<file path="src/rtl/seg_scan_controller.sv">
// Four-digit common-anode seven-segment scan controller: per-frame snapshot,
// BCD decode, leading-zero blanking, decimal points and a blanking guard between digits.
module seg_scan_controller #(
  parameter int REFRESH_DIV  = 50000,
  parameter int BLANK_CYCLES = 500
) (
  input  logic        clk,
  input  logic        rst_n,
  input  logic        enable,
  input  logic [15:0] digits,
  input  logic [3:0]  dp_en,
  input  logic        lzb_en,
  output logic [6:0]  seg,
  output logic        dp,
  output logic [3:0]  an,
  output logic [1:0]  digit_sel,
  output logic        frame_tick
);

  localparam int CNT_W = (REFRESH_DIV > 1) ? $clog2(REFRESH_DIV) : 1;
  localparam logic [CNT_W-1:0] CNT_LAST  = CNT_W'(REFRESH_DIV - 1);
  localparam logic [CNT_W-1:0] BLANK_END = CNT_W'(BLANK_CYCLES);

  typedef enum logic {
    ST_IDLE,
    ST_SCAN
  } state_t;

  state_t           state_q, state_d;
  logic [CNT_W-1:0] cnt_q, cnt_d;
  logic [1:0]       idx_q, idx_d;
  logic [15:0]      snap_q, snap_d;
  logic [3:0]       snap_dp_q, snap_dp_d;
  logic [6:0]       seg_q, seg_d;
  logic             dp_q, dp_d;
  logic [3:0]       an_q, an_d;
  logic             tick_q, tick_d;
  logic [3:0]       cur_digit;

  function automatic logic [6:0] decode(input logic [3:0] bcd);
    case (bcd)
      4'd0:    decode = 7'h40;
      4'd1:    decode = 7'h79;
      4'd2:    decode = 7'h24;
      4'd3:    decode = 7'h30;
      4'd4:    decode = 7'h19;
      4'd5:    decode = 7'h12;
      4'd6:    decode = 7'h02;
      4'd7:    decode = 7'h78;
      4'd8:    decode = 7'h00;
      4'd9:    decode = 7'h10;
      default: decode = 7'h7F;
    endcase
  endfunction

  // A digit is a leading zero when it and every digit to its left are zero.
  function automatic logic lz_blank(input logic [15:0] snap, input logic [1:0] d);
    case (d)
      2'd3:    lz_blank = (snap[15:12] == 4'd0);
      2'd2:    lz_blank = (snap[15:8] == 8'd0);
      2'd1:    lz_blank = (snap[15:4] == 12'd0);
      default: lz_blank = 1'b0;
    endcase
  endfunction

  always_comb begin
    state_d   = state_q;
    cnt_d     = cnt_q;
    idx_d     = idx_q;
    snap_d    = snap_q;
    snap_dp_d = snap_dp_q;
    if (!enable) begin
      state_d = ST_IDLE;
      cnt_d   = '0;
      idx_d   = 2'd0;
    end else if (state_q == ST_IDLE) begin
      state_d   = ST_SCAN;
      cnt_d     = '0;
      idx_d     = 2'd0;
      snap_d    = digits;
      snap_dp_d = dp_en;
    end else if (cnt_q == CNT_LAST) begin
      cnt_d = '0;
      idx_d = idx_q + 2'd1;
      if (idx_q == 2'd3) begin
        snap_d    = digits;
        snap_dp_d = dp_en;
      end
    end else begin
      cnt_d = cnt_q + CNT_W'(1);
    end
  end

  // Outputs are registered from the next slot state so they line up with cnt/idx.
  always_comb begin
    an_d      = 4'b1111;
    seg_d     = 7'h7F;
    dp_d      = 1'b1;
    tick_d    = 1'b0;
    cur_digit = snap_d[{idx_d, 2'b00} +: 4];
    if (state_d == ST_SCAN && cnt_d >= BLANK_END) begin
      an_d   = ~(4'b0001 << idx_d);
      seg_d  = (lzb_en && lz_blank(snap_d, idx_d)) ? 7'h7F : decode(cur_digit);
      dp_d   = ~snap_dp_d[idx_d];
      tick_d = (cnt_d == CNT_LAST) && (idx_d == 2'd3);
    end
  end

  always_ff @(posedge clk or negedge rst_n) begin
    if (!rst_n) begin
      state_q   <= ST_IDLE;
      cnt_q     <= '0;
      idx_q     <= 2'd0;
      snap_q    <= 16'h0000;
      snap_dp_q <= 4'h0;
      seg_q     <= 7'h7F;
      dp_q      <= 1'b1;
      an_q      <= 4'b1111;
      tick_q    <= 1'b0;
    end else begin
      state_q   <= state_d;
      cnt_q     <= cnt_d;
      idx_q     <= idx_d;
      snap_q    <= snap_d;
      snap_dp_q <= snap_dp_d;
      seg_q     <= seg_d;
      dp_q      <= dp_d;
      an_q      <= an_d;
      tick_q    <= tick_d;
    end
  end

  assign seg        = seg_q;
  assign dp         = dp_q;
  assign an         = an_q;
  assign digit_sel  = idx_q;
  assign frame_tick = tick_q;

endmodule

</file>
<file path="config.mk">
export PLATFORM = ihp-sg13g2
export DESIGN_NAME = seg_scan_controller
export DESIGN_NICKNAME = d
export VERILOG_FILES = /design/src/rtl/seg_scan_controller.sv
export SDC_FILE = /design/constraint.sdc
export NUM_CORES = 1
export LEC_CHECK = 0
export ABC_AREA = 1
export BUFFER_PORTS_ARGS = -buffer_cell sg13g2_buf_2
export CORE_MARGIN = 35
export CORE_UTILIZATION = 61
export CTS_CLUSTER_DIAMETER = 120
export DETAILED_ROUTE_END_ITERATION = 10
export GPL_TIMING_DRIVEN = 0
export HOLD_SLACK_MARGIN = 0.15
export PLACE_DENSITY = 0.89
export SYNTH_ARGS = -nofsm -noshare
export SYNTH_HDL_FRONTEND = slang
export SYNTH_SLANG_ARGS = --single-unit
</file>
<file path="constraint.sdc">
create_clock -name clk -period 4 [get_ports clk]
set_clock_uncertainty 0.1 [all_clocks]
set_input_delay 0.2 -clock clk [delete_from_list [all_inputs] [get_ports clk]]
set_output_delay 0.2 -clock clk [all_outputs]
set_load 0.005 [all_outputs]
</file>
<file path="ihp-sg13g2_excerpts/config.mk">
# Some lines of ihp-sg13g2/config.mk
# The design's config.mk overrides what is set with ?=.
export DONT_USE_CELLS += \
sg13g2_lgcp_1 \
sg13g2_sighold \
sg13g2_slgcp_1 \
sg13g2_dfrbp_2
export IO_PLACER_V ?= Metal2
export IO_PLACER_H ?= Metal3
export CORE_MARGIN ?= 17.5
export PLACE_DENSITY ?= 0.65
export MIN_ROUTING_LAYER    ?= Metal2
export MAX_ROUTING_LAYER    ?= Metal5
</file>
<file path="ihp-sg13g2_excerpts/tech.lef">
# Some lines of ihp-sg13g2/lef/sg13g2_tech.lef
LAYER Metal1
  TYPE ROUTING ;
  DIRECTION HORIZONTAL ;
  PITCH 0.42 ;
  WIDTH 0.16 ;
END Metal1
LAYER Metal2
  TYPE ROUTING ;
  DIRECTION VERTICAL ;
  PITCH 0.48 ;
  WIDTH 0.20 ;
END Metal2
LAYER Metal3
  TYPE ROUTING ;
  DIRECTION HORIZONTAL ;
  PITCH 0.42 ;
  WIDTH 0.20 ;
END Metal3
LAYER Metal4
  TYPE ROUTING ;
  DIRECTION VERTICAL ;
  PITCH 0.48 ;
  WIDTH 0.20 ;
END Metal4
LAYER Metal5
  TYPE ROUTING ;
  DIRECTION HORIZONTAL ;
  PITCH 0.42 ;
  WIDTH 0.20 ;
END Metal5
# Some lines of ihp-sg13g2/lef/sg13g2_stdcell.lef
SITE CoreSite
  CLASS CORE ;
  SIZE 0.48 BY 3.78 ;
END CoreSite
</file>
<file path="ihp-sg13g2_excerpts/setRC.tcl">
# Some lines of ihp-sg13g2/setRC.tcl
# kohm/um and pF/um, for estimates until the routed wires are extracted.
set_layer_rc -layer Metal2 -resistance 2.53519E-03 -capacitance 1.69121E-04
set_layer_rc -layer Metal3 -resistance 1.54329E-03 -capacitance 1.82832E-04
set_layer_rc -layer Metal4 -resistance 6.31424E-04 -capacitance 1.66454E-04
set_layer_rc -layer Metal5 -resistance 6.84051E-04 -capacitance 8.57431E-05
set_wire_rc -signal -resistance 2.07259E-03 -capacitance 1.73072E-04
set_wire_rc -clock -resistance 2.48603E-03 -capacitance 1.44812E-04
</file>
<file path="ihp-sg13g2_excerpts/cells.lib">
/* Excerpt of the cell library that the flow read, with its values unchanged. It holds, for a
   selection of cell families, the type with the most instances after synthesis (run 1). It also
   covers part of the worst setup path after synthesis (run 1). Delay tables are given for some arcs
   of that path, cut to the rows and columns near its slews and loads. Where several tables fit an
   arc's edges, the slowest sets its delay; tables that set no delay on this path are left out.
   Other cells, attributes and tables are omitted. */
/* ihp-sg13g2/lib/sg13g2_stdcell_typ_1p20V_25C.lib */
library (sg13g2_stdcell_typ_1p20V_25C) {
  delay_model : table_lookup;
  capacitive_load_unit (1,pf);
  leakage_power_unit : "1pW";
  time_unit : "1ns";
  voltage_unit : "1V";
  nom_temperature : 25;
  nom_voltage : 1.2;
  operating_conditions (sg13g2_stdcell_typ_1p20V_25C) {
    process : 1;
    temperature : 25;
    voltage : 1.2;
  }
  lu_table_template (TIMING_DELAY_7x7ds1) {
    variable_1 : input_net_transition;
    variable_2 : total_output_net_capacitance;
  }
  cell (sg13g2_a21oi_1) {
    area : 9.072;
    pin (Y) {
      direction : "output";
      function : "!((A1*A2)+B1)";
      timing () {
        related_pin : "B1";
        timing_sense : negative_unate;
        timing_type : combinational;
        when : "(A1 * !A2)";
        cell_rise (TIMING_DELAY_7x7ds1) {
          index_1 ("0.0186, 0.0966, 0.174, 0.3294");
          index_2 ("0.001, 0.0234");
          values ( \
            "0.0442518, 0.177882", \
            "0.0714742, 0.213119", \
            "0.0880628, 0.246723", \
            "0.110441, 0.306734" \
          );
        }
      }
    }
    pin (A1) {
      direction : "input";
      capacitance : 0.00301392;
    }
    pin (A2) {
      direction : "input";
      capacitance : 0.00304949;
    }
    pin (B1) {
      direction : "input";
      capacitance : 0.00287829;
    }
  }
  cell (sg13g2_dfrbpq_1) {
    area : 48.9888;
    cell_leakage_power : 510.516;
    pin (Q) {
      direction : "output";
      function : "IQ";
      timing () {
        related_pin : "CLK";
        timing_sense : non_unate;
        timing_type : rising_edge;
        cell_rise (TIMING_DELAY_7x7ds1) {
          index_1 ("0.0186, 0.0966");
          index_2 ("0.001, 0.0234");
          values ( \
            "0.156312, 0.221556", \
            "0.193883, 0.259702" \
          );
        }
      }
    }
    pin (CLK) {
      direction : "input";
      capacitance : 0.00276968;
    }
    pin (D) {
      direction : "input";
      capacitance : 0.00141962;
    }
    pin (RESET_B) {
      direction : "input";
      capacitance : 0.00508666;
    }
    ff (IQ,IQN) {
      clear : "RESET_B'";
      clocked_on : "CLK";
      next_state : "D";
    }
  }
  cell (sg13g2_inv_1) {
    area : 5.4432;
    cell_leakage_power : 63.0032;
    pin (Y) {
      direction : "output";
      function : "!(A)";
    }
    pin (A) {
      direction : "input";
      capacitance : 0.00286745;
    }
  }
  cell (sg13g2_nand2_1) {
    area : 7.2576;
    cell_leakage_power : 81.2456;
    pin (Y) {
      direction : "output";
      function : "!(A*B)";
    }
    pin (A) {
      direction : "input";
      capacitance : 0.00288593;
    }
    pin (B) {
      direction : "input";
      capacitance : 0.00297812;
    }
  }
  cell (sg13g2_nand2_2) {
    area : 10.8864;
    pin (Y) {
      direction : "output";
      function : "!(A*B)";
      timing () {
        related_pin : "A";
        timing_sense : negative_unate;
        timing_type : combinational;
        cell_fall (TIMING_DELAY_7x7ds1) {
          index_1 ("0.0186, 0.0966, 0.174, 0.3294");
          index_2 ("0.001, 0.0468, 0.078");
          values ( \
            "0.027759, 0.128487, 0.194985", \
            "0.0486642, 0.169885, 0.237191", \
            "0.0604594, 0.205843, 0.277278", \
            "0.0763355, 0.262417, 0.345925" \
          );
        }
      }
      timing () {
        related_pin : "B";
        timing_sense : negative_unate;
        timing_type : combinational;
        cell_fall (TIMING_DELAY_7x7ds1) {
          index_1 ("0.0186, 0.0966, 0.174");
          index_2 ("0.001, 0.0468");
          values ( \
            "0.0335398, 0.133185", \
            "0.0573555, 0.170153", \
            "0.0707263, 0.201703" \
          );
        }
      }
    }
    pin (A) {
      direction : "input";
      capacitance : 0.00559162;
    }
    pin (B) {
      direction : "input";
      capacitance : 0.00571313;
    }
  }
  cell (sg13g2_nand2b_2) {
    area : 14.5152;
    pin (Y) {
      direction : "output";
      function : "!(!A_N*B)";
      timing () {
        related_pin : "B";
        timing_sense : negative_unate;
        timing_type : combinational;
        cell_rise (TIMING_DELAY_7x7ds1) {
          index_1 ("0.0186, 0.0966");
          index_2 ("0.001, 0.0468");
          values ( \
            "0.0202435, 0.0865096", \
            "0.0386663, 0.129232" \
          );
        }
      }
    }
    pin (A_N) {
      direction : "input";
      capacitance : 0.00219968;
    }
    pin (B) {
      direction : "input";
      capacitance : 0.00561566;
    }
  }
  cell (sg13g2_nand4_1) {
    area : 10.8864;
    pin (Y) {
      direction : "output";
      function : "!(A*B*C*D)";
      timing () {
        related_pin : "A";
        timing_sense : negative_unate;
        timing_type : combinational;
        cell_fall (TIMING_DELAY_7x7ds1) {
          index_1 ("0.0186, 0.0966");
          index_2 ("0.001, 0.0234, 0.039");
          values ( \
            "0.0571422, 0.23621, 0.358715", \
            "0.0832838, 0.269501, 0.392465" \
          );
        }
      }
    }
    pin (A) {
      direction : "input";
      capacitance : 0.00287103;
    }
    pin (B) {
      direction : "input";
      capacitance : 0.00301034;
    }
    pin (C) {
      direction : "input";
      capacitance : 0.00302907;
    }
    pin (D) {
      direction : "input";
      capacitance : 0.00299934;
    }
  }
  cell (sg13g2_nor2_1) {
    area : 7.2576;
    cell_leakage_power : 82.9235;
    pin (Y) {
      direction : "output";
      function : "!(A+B)";
    }
    pin (A) {
      direction : "input";
      capacitance : 0.00304068;
    }
    pin (B) {
      direction : "input";
      capacitance : 0.00291906;
    }
  }
  cell (sg13g2_nor3_2) {
    area : 16.3296;
    pin (Y) {
      direction : "output";
      function : "!(A+B+C)";
      timing () {
        related_pin : "C";
        timing_sense : negative_unate;
        timing_type : combinational;
        cell_rise (TIMING_DELAY_7x7ds1) {
          index_1 ("0.0186, 0.0966, 0.174, 0.3294");
          index_2 ("0.001, 0.0468, 0.078");
          values ( \
            "0.0462979, 0.253526, 0.390759", \
            "0.0695274, 0.282839, 0.420789", \
            "0.0837911, 0.313448, 0.451341", \
            "0.103388, 0.372808, 0.514885" \
          );
        }
      }
    }
    pin (A) {
      direction : "input";
      capacitance : 0.00575969;
    }
    pin (B) {
      direction : "input";
      capacitance : 0.0057518;
    }
    pin (C) {
      direction : "input";
      capacitance : 0.00557185;
    }
  }
}
</file>
======== Use of the excerpt's cells after synthesis (run 1) ========
instances and area
  library cell                   number  area (um^2)
  nand2_1                        67      486.3
  inv_1                          60      326.6
  dfrbpq_1                       52      2547.4
  nor2_1                         38      275.8
  nand2_2                        10      108.9
  a21oi_1                        10      90.7
  nand4_1                        5       54.4
  nor3_2                         3       49.0
  nand2b_2                       1       14.5
  types not in the excerpt (13)  87      827.3
  total                          333     4780.9

======== Worst setup path after synthesis (run 1), arc by arc ========
Ideal clock, no wire load.
start of the path
  path kind ............................... register to register
  clock arrival at the launching flip-flop .. 0.0000 ns
arc by arc
  library cell  pins    edges       slew at the input (ns)  output load (pF)  arc delay (ns)
  dfrbpq_1      CLK->Q  rise->rise  0.0000                  0.0120            0.1792
  nand2_2       B->Y    rise->fall  0.0592                  0.0146            0.0776
  nor2_2        A->Y    fall->rise  0.0611                  0.0134            0.0912
  nand4_1       A->Y    rise->fall  0.0767                  0.0137            0.1811
  nor3_2        C->Y    fall->rise  0.1869                  0.0089            0.1254
  nand3_1       A->Y    rise->fall  0.1149                  0.0142            0.1629
  nor3_2        C->Y    fall->rise  0.1486                  0.0116            0.1311
  nand2_2       A->Y    rise->fall  0.1252                  0.0078            0.0722
  nand2b_2      B->Y    fall->rise  0.0535                  0.0029            0.0317
  nand3_1       A->Y    rise->fall  0.0252                  0.0088            0.0938
  nand3_1       B->Y    fall->rise  0.1064                  0.0117            0.0980
  nand3_1       A->Y    rise->fall  0.0782                  0.0169            0.1665
  a21oi_1       B1->Y   fall->rise  0.1644                  0.0014            0.0889
end of the path
  arrival ................................. 1.4996 ns
  data required time ...................... 3.7698 ns
  slack ................................... 2.2702 ns

==> summary.txt, run 1 <==
Pwr
  • VDD IR max: 2.61 mV
  • Total power density per cell area: between 150 and 200 nW/µm²
  • Post-layout total power: between 1 and 1.5 mW
  • Static leakage: approximately 150 nW

Setup path
  • Highest-delay cell along the critical path: sg13g2_dlygate4sd3_1
  • Critical path's largest stage delay: roughly 360 ps
  • Cell type group with the largest total delay on the critical path: simple AND/OR/NAND/NOR gates
  • Worst Path Max Fanout: 8
  • Startpoint Class: input pin
  • Type of destination of the critical path: flip-flop
  • Buffering stage count on the worst path with inverters included: 4
  • WP data required: approximately 4000 ps
  • Worst reg2reg path startpoint: cnt_q[0]$_DFF_PN0_
  • Crit Path Category: input pin to flip-flop
  • Worst endpoint data arrival time: approximately 2400 ps
  • Beginning of the critical path: enable
  • Critical Path Most Common Cell: sg13g2_nand2_1
  • CP Cell Sequence: dlygate4sd3_1, buf_2, nand2_1, inv_1, o21ai_1, nor2b_1, nor2_1, inv_1, o21ai_1, nor2_2, nand2_1, nand2_1, nand3_1, nor3_2

Cells and area
  • Most used cells in the layout excluding fill and tap cells: sg13g2_nand2_1 (67), sg13g2_inv_1 (64), sg13g2_dfrbpq_1 (52), sg13g2_buf_2 (39), sg13g2_nor2_1 (38)
  • Util after Layout: 0.769
  • ANT cells: 0
  • Final instance area: 5650 µm²
  • Fill cells: ~290
  • Layout net count: 436
  • Share of layout cells above drive strength 1: 0.164
  • Most common cell after layout, fill and taps aside: sg13g2_nand2_1
  • Number of cells in the finished layout apart from fillers: between 400 and 500
  • Area growth from synthesis to final layout: 18.2%

Timing
  • Number of max-fanout violations in the final report: 0
  • Worst slew pin tran: ~330 ps
  • Headroom to the max-slew limit: 0.868
  • Number of setup violations in the final report: 0
  • Crit share post-route: 0.609
  • Highest attainable clock frequency: 0.411 GHz
  • Setup TNS Final: 0 ps
  • Final max-slew violation count: 0
  • Final hold slack: 167 ps
  • Final number of hold-violating endpoints: 0
  • Setup repair after global routing missed its margin: false
  • Post-route worst setup slack: roughly 1600 ps
  • Clock period minus worst slack: approximately 2400 ps

Synth
  • Top FF cell, synth: sg13g2_dfrbpq_1
  • Mapped Nets: between 300 and 400
  • Top cell type's share of synthesized area: 0.533
  • Sequential cell area fraction in the yosys report: 0.533
  • Number of register bits inferred by synthesis: between 50 and 60
  • Mapped Area: around 4800 µm²
  • Syn Area/Cell: approximately 14 µm²
  • Cell type with the largest total area after synthesis: sg13g2_dfrbpq_1
  • Yosys Warn Count: 1
  • Cell count after synthesis: ~330
  • Netlist cell types: 22
  • Top cells by area in the synthesized netlist: sg13g2_dfrbpq_1 (53%), sg13g2_nand2_1 (10%), sg13g2_inv_1 (6.8%)

Worst hold path
  • Worst Hold Launch: digits[8]
  • Class of the most critical hold timing path: input pin to flip-flop

Clock network
  • Maximum clock path buffer count: 2
  • Clock Latency Late Sink: 230 ps
  • CTS tree: built
  • Clock transition at the register clock pins on the worst setup and hold paths after CTS: 50 ps
  • Root Buffer: sg13g2_buf_4
  • H-tree level count: 3
  • CTS resizes: 0
  • Total clock sinks: 52
  • Postcts setup bufs: 0
  • TritonCTS Buffers: 9

Routing
  • Avg Vias per Cell: roughly 5.5
  • Total routed wirelength: 9080 µm
  • Iteration-0 DRC Markers: ~110
  • Number of nets still failing antenna checks after routing: 0
  • Vias: roughly 2300
  • Count of unresolved DRC violations after routing: 0
  • Number of detailed-routing iterations run before antenna repair: 4
  • WL/cell: roughly 22 µm

Placed design
  • Final RePlAce weighted congestion: about 0.51
  • Placed Area: ~5200 µm²
  • HPWL Detailed: 7170 µm
  • # placed instances: about 380
  • Buffers on Ports: 38
  • Post-placement setup slack: roughly 1700 ps

Flow run
  • Number of maximum-capacitance violations: 0

Global route
  • Global-route wire length before repair: around 14000 µm
  • Number of antenna violations at the first check in global routing: 0
  • Total global-route track usage: 0.0482
  • Maximum number of pins on one net before global-route repair: 9
  • Vias in the first global route: approximately 2300
  • Overall overflow remaining after global route: 0

Status
  • Status: finished, final reports clean

Floorplan
  • Num rows: 22
  • Core ar.: about 7300 µm²
  • Height of the chip: around 160 µm
  • Horizontal extent of the die: roughly 160 µm
  • Total I/O pin count: 39
  • Initial cell density of the core: 0.651
  • Die footprint: between 20000 and 30000 µm²
  • Tapcell count: 0
-- area by class of cell --
| class | instances | area, µm² | share of cell area |
|---|---|---|---|
| clock inverters | 4 | 21.8 | 0.00385 |
| inverters | 60 | 327 | 0.0578 |
| repair buffers | 68 | 717 | 0.127 |
| multi-input cells | 216 | 1850 | 0.327 |
| plain buffers | 5 | 59.9 | 0.0106 |
| flip-flops and latches | 52 | 2550 | 0.451 |
| clock buffers | 9 | 131 | 0.0231 |
-- timing repair --
action                                 CTS  global route
hold buffers                            17             0
endpoints found under the hold margin   17             0
setup endpoints to repair                0             0
-- report_power, final --
group | internal [mW] | switching (mW) | total (mW)
sequential | 0.726 | 0.00442 | 0.730
combinational | 0.0366 | 0.0495 | 0.0862
clock | 0.0860 | 0.109 | 0.195
-- worst paths after layout --
kind | end | slack [ps] | depth (start not counted)
worst max-delay path | seg[3]$_DFF_PN1_ | 1560 | 14
worst min-delay path | snap_q[8]$_DFF_PN0_ | 170 | 5
worst max register to register | seg[3]$_DFF_PN1_ | 1770 | 18
worst min register to register | cnt_q[0]$_DFF_PN0_ | 200 | 1
max in group asynchronous | an[0]$_DFF_PN1_ | 2950 | 4
min in group asynchronous | snap_q[4]$_DFF_PN0_ | 220 | 2
-- sequential cells by signal (all words and copies together) (netlist names) --
| register | count |
|---|---|
| seg | 7 |
| frame_tick | 1 |
| snap_dp_q | 4 |
| an | 4 |
| cnt_q | 16 |
| state_q | 1 |
| snap_q | 16 |
| dp | 1 |
| digit_sel | 2 |
-- synth_stat cells (2+ instances only) --
| library cell | n |
|---|---|
| sg13g2_nand2_1 | 67 |
| sg13g2_inv_1 | 60 |
| sg13g2_dfrbpq_1 | 52 |
| sg13g2_nor2_1 | 38 |
| sg13g2_nand3_1 | 22 |
| sg13g2_o21ai_1 | 15 |
| sg13g2_nand2b_1 | 14 |
| sg13g2_nor3_1 | 12 |
| sg13g2_a21oi_1 | 10 |
| sg13g2_nand2_2 | 10 |
| sg13g2_nor2b_1 | 9 |
| sg13g2_nand4_1 | 5 |
| sg13g2_buf_4 | 3 |
| sg13g2_nor2_2 | 3 |
| sg13g2_nor3_2 | 3 |
| sg13g2_a22oi_1 | 2 |
| sg13g2_and2_1 | 2 |
| sg13g2_xnor2_1 | 2 |
-- cell families after synthesis --
kind of cell | synth area share
XOR/XNOR | 0.00607
AND/OR/NAND/NOR | 0.328
flip-flops | 0.533
buffers and inverters | 0.0808
AO/OA/AOI/OAI | 0.0520
-- routing by layer --
metal   global-route usage  vias up  share of wire  routed length [µm]
Metal1                   -     1226              -                   -
Metal2               0.119      999           0.52                4730
Metal3              0.0784       67           0.45                4070
Metal4                   0        0          0.030                 276
Metal5                   0        -              0                   0
-- worst min-delay path, stage by stage --
cell and delay (ps):
sg13g2_buf_2 50, sg13g2_inv_1 30, sg13g2_nand3_1 40, sg13g2_nand2_1 80, sg13g2_inv_1 40
(Power assumes the default switching activity.)
==> run 2: changes to the inputs <==
--- a/config.mk
+++ b/config.mk
@@ -8,12 +8,12 @@
 export ABC_AREA = 1
 export BUFFER_PORTS_ARGS = -buffer_cell sg13g2_buf_2
 export CORE_MARGIN = 35
-export CORE_UTILIZATION = 61
+export CORE_UTILIZATION = 57
 export CTS_CLUSTER_DIAMETER = 120
 export DETAILED_ROUTE_END_ITERATION = 10
 export GPL_TIMING_DRIVEN = 0
 export HOLD_SLACK_MARGIN = 0.15
-export PLACE_DENSITY = 0.89
+export PLACE_DENSITY = 0.84
 export SYNTH_ARGS = -nofsm -noshare
 export SYNTH_HDL_FRONTEND = slang
 export SYNTH_SLANG_ARGS = --single-unit
==> constraint.sdc (replaced) <==
create_clock -name clk -period 2.5 [get_ports clk]
set_clock_uncertainty 0.1 [all_clocks]
set_input_delay 0.125 -clock clk [delete_from_list [all_inputs] [get_ports clk]]
set_output_delay 0.125 -clock clk [all_outputs]
set_load 0.005 [all_outputs]
==> run 2 against run 1 <==
Compared with the run above: via count decreased by 0.48%; setup slack worse by 1300 ps; critical path depth did not move; register-to-register slack lost 1500 ps; hold slack improved by 32 ps; largest power group unchanged; first-iteration DRC count is 0.89% higher; sequential power is 60% higher; critical path type unchanged; sequential share of layout area decreased by 0.70 points; die area grew 3.9%; utilization fell by 4.5 points.
==> summary.txt, run 2 (synthesized netlist as in run 1, its figures left out) <==
Routing
  • Total routed wirelength: between 9000 and 10000 µm
  • Metal2 Wirelength: around 5300 µm
  • Iteration-0 DRC Markers: 113
  • Total Metal4 wirelength after detailed routing: ~250 µm
  • WL/cell: ~22 µm
  • Number of nets still failing antenna checks after routing: 0
  • Count of unresolved DRC violations after routing: 0
  • Avg Vias per Cell: between 5 and 6
  • Metal3 layer wire length in the routed design: 3660 µm
  • Vias: roughly 2300
  • Number of detailed-routing iterations run before antenna repair: 4

Setup path
  • Worst Path Max Fanout: 8
  • Beginning of the critical path: enable
  • Type of destination of the critical path: flip-flop
  • Worst endpoint data arrival time: around 2300 ps
  • Crit Path Category: input pin to flip-flop
  • Startpoint Class: input pin
  • Worst reg2reg path startpoint: cnt_q[0]$_DFF_PN0_
  • WP data required: around 2500 ps

Floorplan
  • Initial cell density of the core: 0.603
  • Num rows: 23
  • Height of the chip: approximately 160 µm
  • Horizontal extent of the die: ~160 µm
  • Core ar.: 7930 µm²
  • Die footprint: ~26000 µm²
  • Total I/O pin count: 39
  • Tapcell count: 0

Timing
  • Headroom to the max-slew limit: 0.873
  • Worst slew pin tran: about 320 ps
  • Final hold slack: around 200 ps
  • Highest attainable clock frequency: 0.444 GHz
  • Setup TNS Final: 0 ps
  • Final number of hold-violating endpoints: 0
  • Clock period minus worst slack: between 2000 and 2500 ps
  • Final max-slew violation count: 0
  • Number of setup violations in the final report: 0
  • Setup repair after global routing missed its margin: false
  • Crit share post-route: 0.902
  • Number of max-fanout violations in the final report: 0

Worst hold path
  • Worst Hold Launch: cnt_q[0]$_DFF_PN0_
  • Class of the most critical hold timing path: flip-flop to flip-flop

Clock network
  • Clock transition at the register clock pins on the worst setup and hold paths after CTS: 50 ps
  • Total clock sinks: 52
  • H-tree level count: 3
  • TritonCTS Buffers: 9
  • CTS resizes: 0
  • Root Buffer: sg13g2_buf_4
  • CTS tree: built
  • Postcts setup bufs: 0
  • Clock Latency Late Sink: 230 ps
  • Maximum clock path buffer count: 2

Cells and area
  • ANT cells: 0
  • Area growth from synthesis to final layout: 20.0%
  • Share of layout cells above drive strength 1: 0.162
  • Layout net count: approximately 440
  • Most used cells in the layout excluding fill and tap cells: sg13g2_nand2_1 (67), sg13g2_inv_1 (64), sg13g2_dfrbpq_1 (52), sg13g2_buf_2 (39), sg13g2_nor2_1 (38)
  • Most common cell after layout, fill and taps aside: sg13g2_nand2_1

Placed design
  • HPWL Detailed: 7180 µm
  • Buffers on Ports: 38
  • Final RePlAce weighted congestion: between 0.4 and 0.5

Global route
  • Global-route wire length before repair: 14000 µm
  • Vias in the first global route: approximately 2200
  • Number of antenna violations at the first check in global routing: 0
  • Maximum number of pins on one net before global-route repair: 9
  • Total global-route track usage: 0.0471
  • Overall overflow remaining after global route: 0

Flow run
  • Number of maximum-capacitance violations: 0

Pwr
  • VDD IR max: approximately 2.6 mV
  • Static leakage: roughly 170 nW
  • Total power density per cell area: approximately 280 nW/µm²

Status
  • Status: finished, final reports clean
## run 2: changes by cell type in the layout (fill, tap and decap cells not counted), sizes merged
cell,before,now
buf,65,66
dlygate4sd3,17,22
## run 2: metal layers
| metal | up-vias | GRT usage | share of wire |
|---|---|---|---|
| Metal3 | 59 | 0.0680 | 0.40 |
| Metal2 | 975 | 0.126 | 0.57 |
| Metal4 | 0 | 0 | 0.027 |
| Metal5 | - | 0 | 0 |
| Metal1 | 1247 | - | - |
## run 2: layout make-up
cell class                 count  area, µm²
buffer                         5       59.9
timing repair buffer          74        806
clock inverter                 4       21.8
multi-input combinational    216       1850
clock buffer                   9        131
fill                         355       2190
sequential                    52       2550
inverter                      60        327
## run 2: path summary, 6_finish.rpt
path / to / slack (ps) / depth (start not counted)
worst max-delay path: seg[5]$_DFF_PN1_ / 250 / 14
worst min-delay path: cnt_q[0]$_DFF_PN0_ / 200 / 1
worst max register to register: seg[5]$_DFF_PN1_ / 270 / 18
worst min register to register: cnt_q[0]$_DFF_PN0_ / 200 / 1
max in group asynchronous: snap_dp_q[3]$_DFF_PN0_ / 1290 / 5
min in group asynchronous: cnt_q[8]$_DFF_PN0_ / 480 / 3
## run 2: worst max-delay path: stages
cell                  delay, ps
sg13g2_dlygate4sd3_1        350
sg13g2_buf_2                 90
sg13g2_nand2_1              210
sg13g2_inv_1                190
sg13g2_o21ai_1              100
sg13g2_nor2b_1              170
sg13g2_nor2_1               140
sg13g2_inv_1                120
sg13g2_o21ai_1              100
sg13g2_nor2_1               140
sg13g2_nand2_1              110
sg13g2_nand2_1               80
sg13g2_nand3_1              220
sg13g2_a21oi_1              120
## run 2: stage by stage
step | util | area [µm²] | worst slack (ps) | power (mW) | instances
4_1_cts | 0.724 | 5740 | 267 | 1.63 | 420
2_1_floorplan | - | 4780 | 770 | 1.25 | 333
3_5_place_dp | 0.659 | 5230 | 301 | 1.30 | 385
3_3_place_gp | 0.646 | 5130 | 470 | 1.29 | 371
6_report | 0.724 | 5740 | 246 | 1.62 | 420
5_1_grt | 0.724 | 5740 | 61.1 | 1.68 | 420
## run 2: what timing repair did
item	CTS	global route
hold buffers	22	0
endpoints found under the setup margin	0	0
endpoints found under the hold margin	28	0
## run 2: power by group
group | total (mW) | switching [mW] | internal [mW]
Combinational | 0.139 | 0.0757 | 0.0630
Sequential | 1.17 | 0.00727 | 1.16
Clock | 0.314 | 0.177 | 0.137
==> run 3: changes to the inputs <==
--- a/config.mk
+++ b/config.mk
@@ -8,12 +8,13 @@
 export ABC_AREA = 1
 export BUFFER_PORTS_ARGS = -buffer_cell sg13g2_buf_2
 export CORE_MARGIN = 35
-export CORE_UTILIZATION = 57
+export CORE_UTILIZATION = 55
+export CTS_BUF_LIST = sg13g2_buf_8
 export CTS_CLUSTER_DIAMETER = 120
 export DETAILED_ROUTE_END_ITERATION = 10
 export GPL_TIMING_DRIVEN = 0
 export HOLD_SLACK_MARGIN = 0.15
-export PLACE_DENSITY = 0.84
+export PLACE_DENSITY = 0.82
 export SYNTH_ARGS = -nofsm -noshare
 export SYNTH_HDL_FRONTEND = slang
 export SYNTH_SLANG_ARGS = --single-unit
==> constraint.sdc (replaced) <==
create_clock -name clk -period 2.4 [get_ports clk]
set_clock_uncertainty 0.1 [all_clocks]
set_input_delay 0.12 -clock clk [delete_from_list [all_inputs] [get_ports clk]]
set_output_delay 0.12 -clock clk [all_outputs]
set_load 0.005 [all_outputs]
==> run 3 against run 2 <==
Compared with the run above: setup slack got worse by 5.8 ps; design area increased by 0.92%; total power increased by 15%; flip-flop and latch count unchanged; hold slack got worse by 39 ps; largest power group unchanged; final cell count decreased by 0.48%; global-route usage increased by 0.061 points; die area increased by 2.1%; critical path depth increased by 3; via count increased by 1.5%.
==> summary.txt, run 3 (synthesized netlist as in run 1, its figures left out) <==
Global route
  • Number of antenna violations at the first check in global routing: 0
  • Global-route wire length before repair: ~14000 µm
  • Vias in the first global route: roughly 2400
  • Total global-route track usage: 0.0477
  • Overall overflow remaining after global route: 0
  • Maximum number of pins on one net before global-route repair: 9

Timing
  • Worst slew pin tran: between 300 and 400 ps
  • Final max-slew violation count: 0
  • Number of setup violations in the final report: 0
  • Final number of hold-violating endpoints: 0
  • Number of max-fanout violations in the final report: 0
  • Highest attainable clock frequency: 0.463 GHz
  • Setup TNS Final: 0 ps
  • Crit share post-route: 0.900
  • Clock period minus worst slack: about 2200 ps
  • Headroom to the max-slew limit: 0.870
  • Setup repair after global routing missed its margin: false

Setup path
  • Worst endpoint data arrival time: ~2100 ps
  • Highest-delay cell along the critical path: sg13g2_dfrbpq_1
  • Crit Path Category: flip-flop to flip-flop
  • Worst r2r dst: seg[5]$_DFF_PN1_
  • Buffering stage count on the worst path with inverters included: 3
  • CP Cell Sequence: nand2_2, nor2_2, nand2_1, nor2_2, nand3_1, nand2_1, buf_2, buf_1, nand3_1, nand2_1, o21ai_1, nor2_2, nand2_1, nand2_1, nand3_1, buf_4, a21oi_1
  • Beginning of the critical path: cnt_q[0]$_DFF_PN0_
  • Cell type group with the largest total delay on the critical path: simple AND/OR/NAND/NOR gates
  • Critical Path Most Common Cell: sg13g2_nand2_1
  • Worst Path Max Fanout: 8
  • Setup slack, reg-to-reg: between 200 and 250 ps
  • Startpoint Class: flip-flop
  • Worst reg2reg path startpoint: cnt_q[0]$_DFF_PN0_
  • Critical path's largest stage delay: roughly 200 ps
  • Logic depth of the worst path, buffers included: 17
  • FF-to-FF path depth: 17
  • Timing endpoint of the critical path: seg[5]$_DFF_PN1_
  • WP data required: around 2400 ps
  • Type of destination of the critical path: flip-flop

Routing
  • WL/cell: 22.4 µm
  • Total routed wirelength: 9350 µm
  • Number of detailed-routing iterations run before antenna repair: 4
  • Count of unresolved DRC violations after routing: 0
  • Iteration-0 DRC Markers: between 90 and 100
  • Number of nets still failing antenna checks after routing: 0
  • Avg Vias per Cell: between 5 and 6
  • Vias: about 2300

Floorplan
  • Num rows: 23
  • Height of the chip: approximately 160 µm
  • Horizontal extent of the die: 163 µm
  • Total I/O pin count: 39
  • Die footprint: around 27000 µm²
  • Tapcell count: 0
  • Initial cell density of the core: 0.591
  • Core ar.: approximately 8100 µm²

Worst hold path
  • Class of the most critical hold timing path: input pin to flip-flop

Pwr
  • Net switching power of the design: about 300 µW
  • Total power density per cell area: between 300 and 400 nW/µm²
  • Design internal power: approximately 1.6 mW
  • Combinational power share: 0.079
  • Static leakage: around 180 nW
  • VDD IR max: ~4.2 mV
  • Share of power burned in registers: 0.658
  • Proportion of power drawn by the clock network: 0.264
  • Switching share of power: 0.161

Clock network
  • TritonCTS Buffers: 9
  • Clock Latency Late Sink: about 170 ps
  • Clock transition at the register clock pins on the worst setup and hold paths after CTS: 30 ps
  • Root Buffer: sg13g2_buf_8
  • CTS tree: built
  • Total clock sinks: 52
  • Maximum clock path buffer count: 2
  • H-tree level count: 3

Placed design
  • Final RePlAce weighted congestion: about 0.51
  • # placed instances: approximately 390
  • HPWL Detailed: around 7000 µm
  • Buffers on Ports: 38

Cells and area
  • Most used cells in the layout excluding fill and tap cells: sg13g2_nand2_1 (66), sg13g2_inv_1 (63), sg13g2_dfrbpq_1 (52), sg13g2_buf_2 (39), sg13g2_nor2_1 (38)
  • Layout net count: 440
  • Fill cells: about 400
  • Area growth from synthesis to final layout: 21.1%
  • Most common cell after layout, fill and taps aside: sg13g2_nand2_1
  • Number of cells in the finished layout apart from fillers: 418
  • Share of layout cells above drive strength 1: 0.170
  • ANT cells: 0

Flow run
  • Number of maximum-capacitance violations: 0

Status
  • Status: finished, final reports clean
[run 3: layout make-up]
type,count,area [µm²],area share
Sequential cell,52,2550,0.440
Timing Repair Buffer,72,771,0.133
Multi-Input combinational cell,216,1850,0.320
Buffer,5,59.9,0.0103
Clock inverter,4,21.8,0.00376
Inverter,60,328,0.0567
Clock buffer,9,212,0.0367
[run 3: worst min path at each step]
stage | start | endpoint | slack, ps | cells past startpoint
after detailed placement | enable | state_q$_DFF_PN0_ | 140 | 1
after global placement | enable | state_q$_DFF_PN0_ | 140 | 1
after floorplan | enable | state_q$_DFF_PN0_ | 50 | 0
after CTS | digits[10] | snap_q[10]$_DFF_PN0_ | 150 | 5
after global routing | digits[9] | snap_q[9]$_DFF_PN0_ | 170 | 5
final | digits[9] | snap_q[9]$_DFF_PN0_ | 160 | 5
[run 3: timing repair]
item                                   in CTS  in global routing
gates resized for setup                     0                  2
endpoints found under the hold margin      19                  0
hold buffers                               19                  0
setup endpoints to repair                   0                  5
setup buffers                               0                  1
[run 3: layer usage]
layer,vias to the layer above,GRT usage,wire length [µm]
Metal2,1034,0.110,4660
Metal5,-,0,0
Metal3,42,0.0817,4430
Metal4,0,0.00151,260
Metal1,1240,-,-
[run 3: worst register-to-register path, stage delays in order, from the launching register on]
cell	delay, ps
sg13g2_dfrbpq_1	200
sg13g2_nand2_2	90
sg13g2_nor2_2	120
sg13g2_nand2_1	90
sg13g2_nor2_2	100
sg13g2_nand3_1	110
sg13g2_nand2_1	80
sg13g2_buf_2	100
sg13g2_buf_1	170
sg13g2_nand3_1	100
sg13g2_nand2_1	100
sg13g2_o21ai_1	100
sg13g2_nor2_2	140
sg13g2_nand2_1	120
sg13g2_nand2_1	70
sg13g2_nand3_1	90
sg13g2_buf_4	100
sg13g2_a21oi_1	70
[run 3: power groups by stage]
stage               registers, mW  clock network (mW)  logic, mW
finish                       1.22               0.490      0.146
detailed placement           1.23                   0      0.123
CTS                          1.22               0.497      0.143
global placement             1.23                   0      0.113
global route                 1.22               0.524      0.160
floorplan                    1.23                   0     0.0741
[run 3: per-stage QoR]
| stage | setup slack (ps) | utilization | total power [mW] | hold slack, ps | area (µm²) |
|---|---|---|---|---|---|
| after floorplan | 670 | - | 1.31 | 52.2 | 4780 |
| after global placement | 366 | 0.633 | 1.34 | 137 | 5130 |
| after detailed placement | 232 | 0.646 | 1.36 | 141 | 5230 |
| after CTS | 122 | 0.713 | 1.86 | 151 | 5770 |
| after global routing | 59.2 | 0.715 | 1.91 | 175 | 5790 |
| final | 240 | 0.715 | 1.86 | 160 | 5790 |
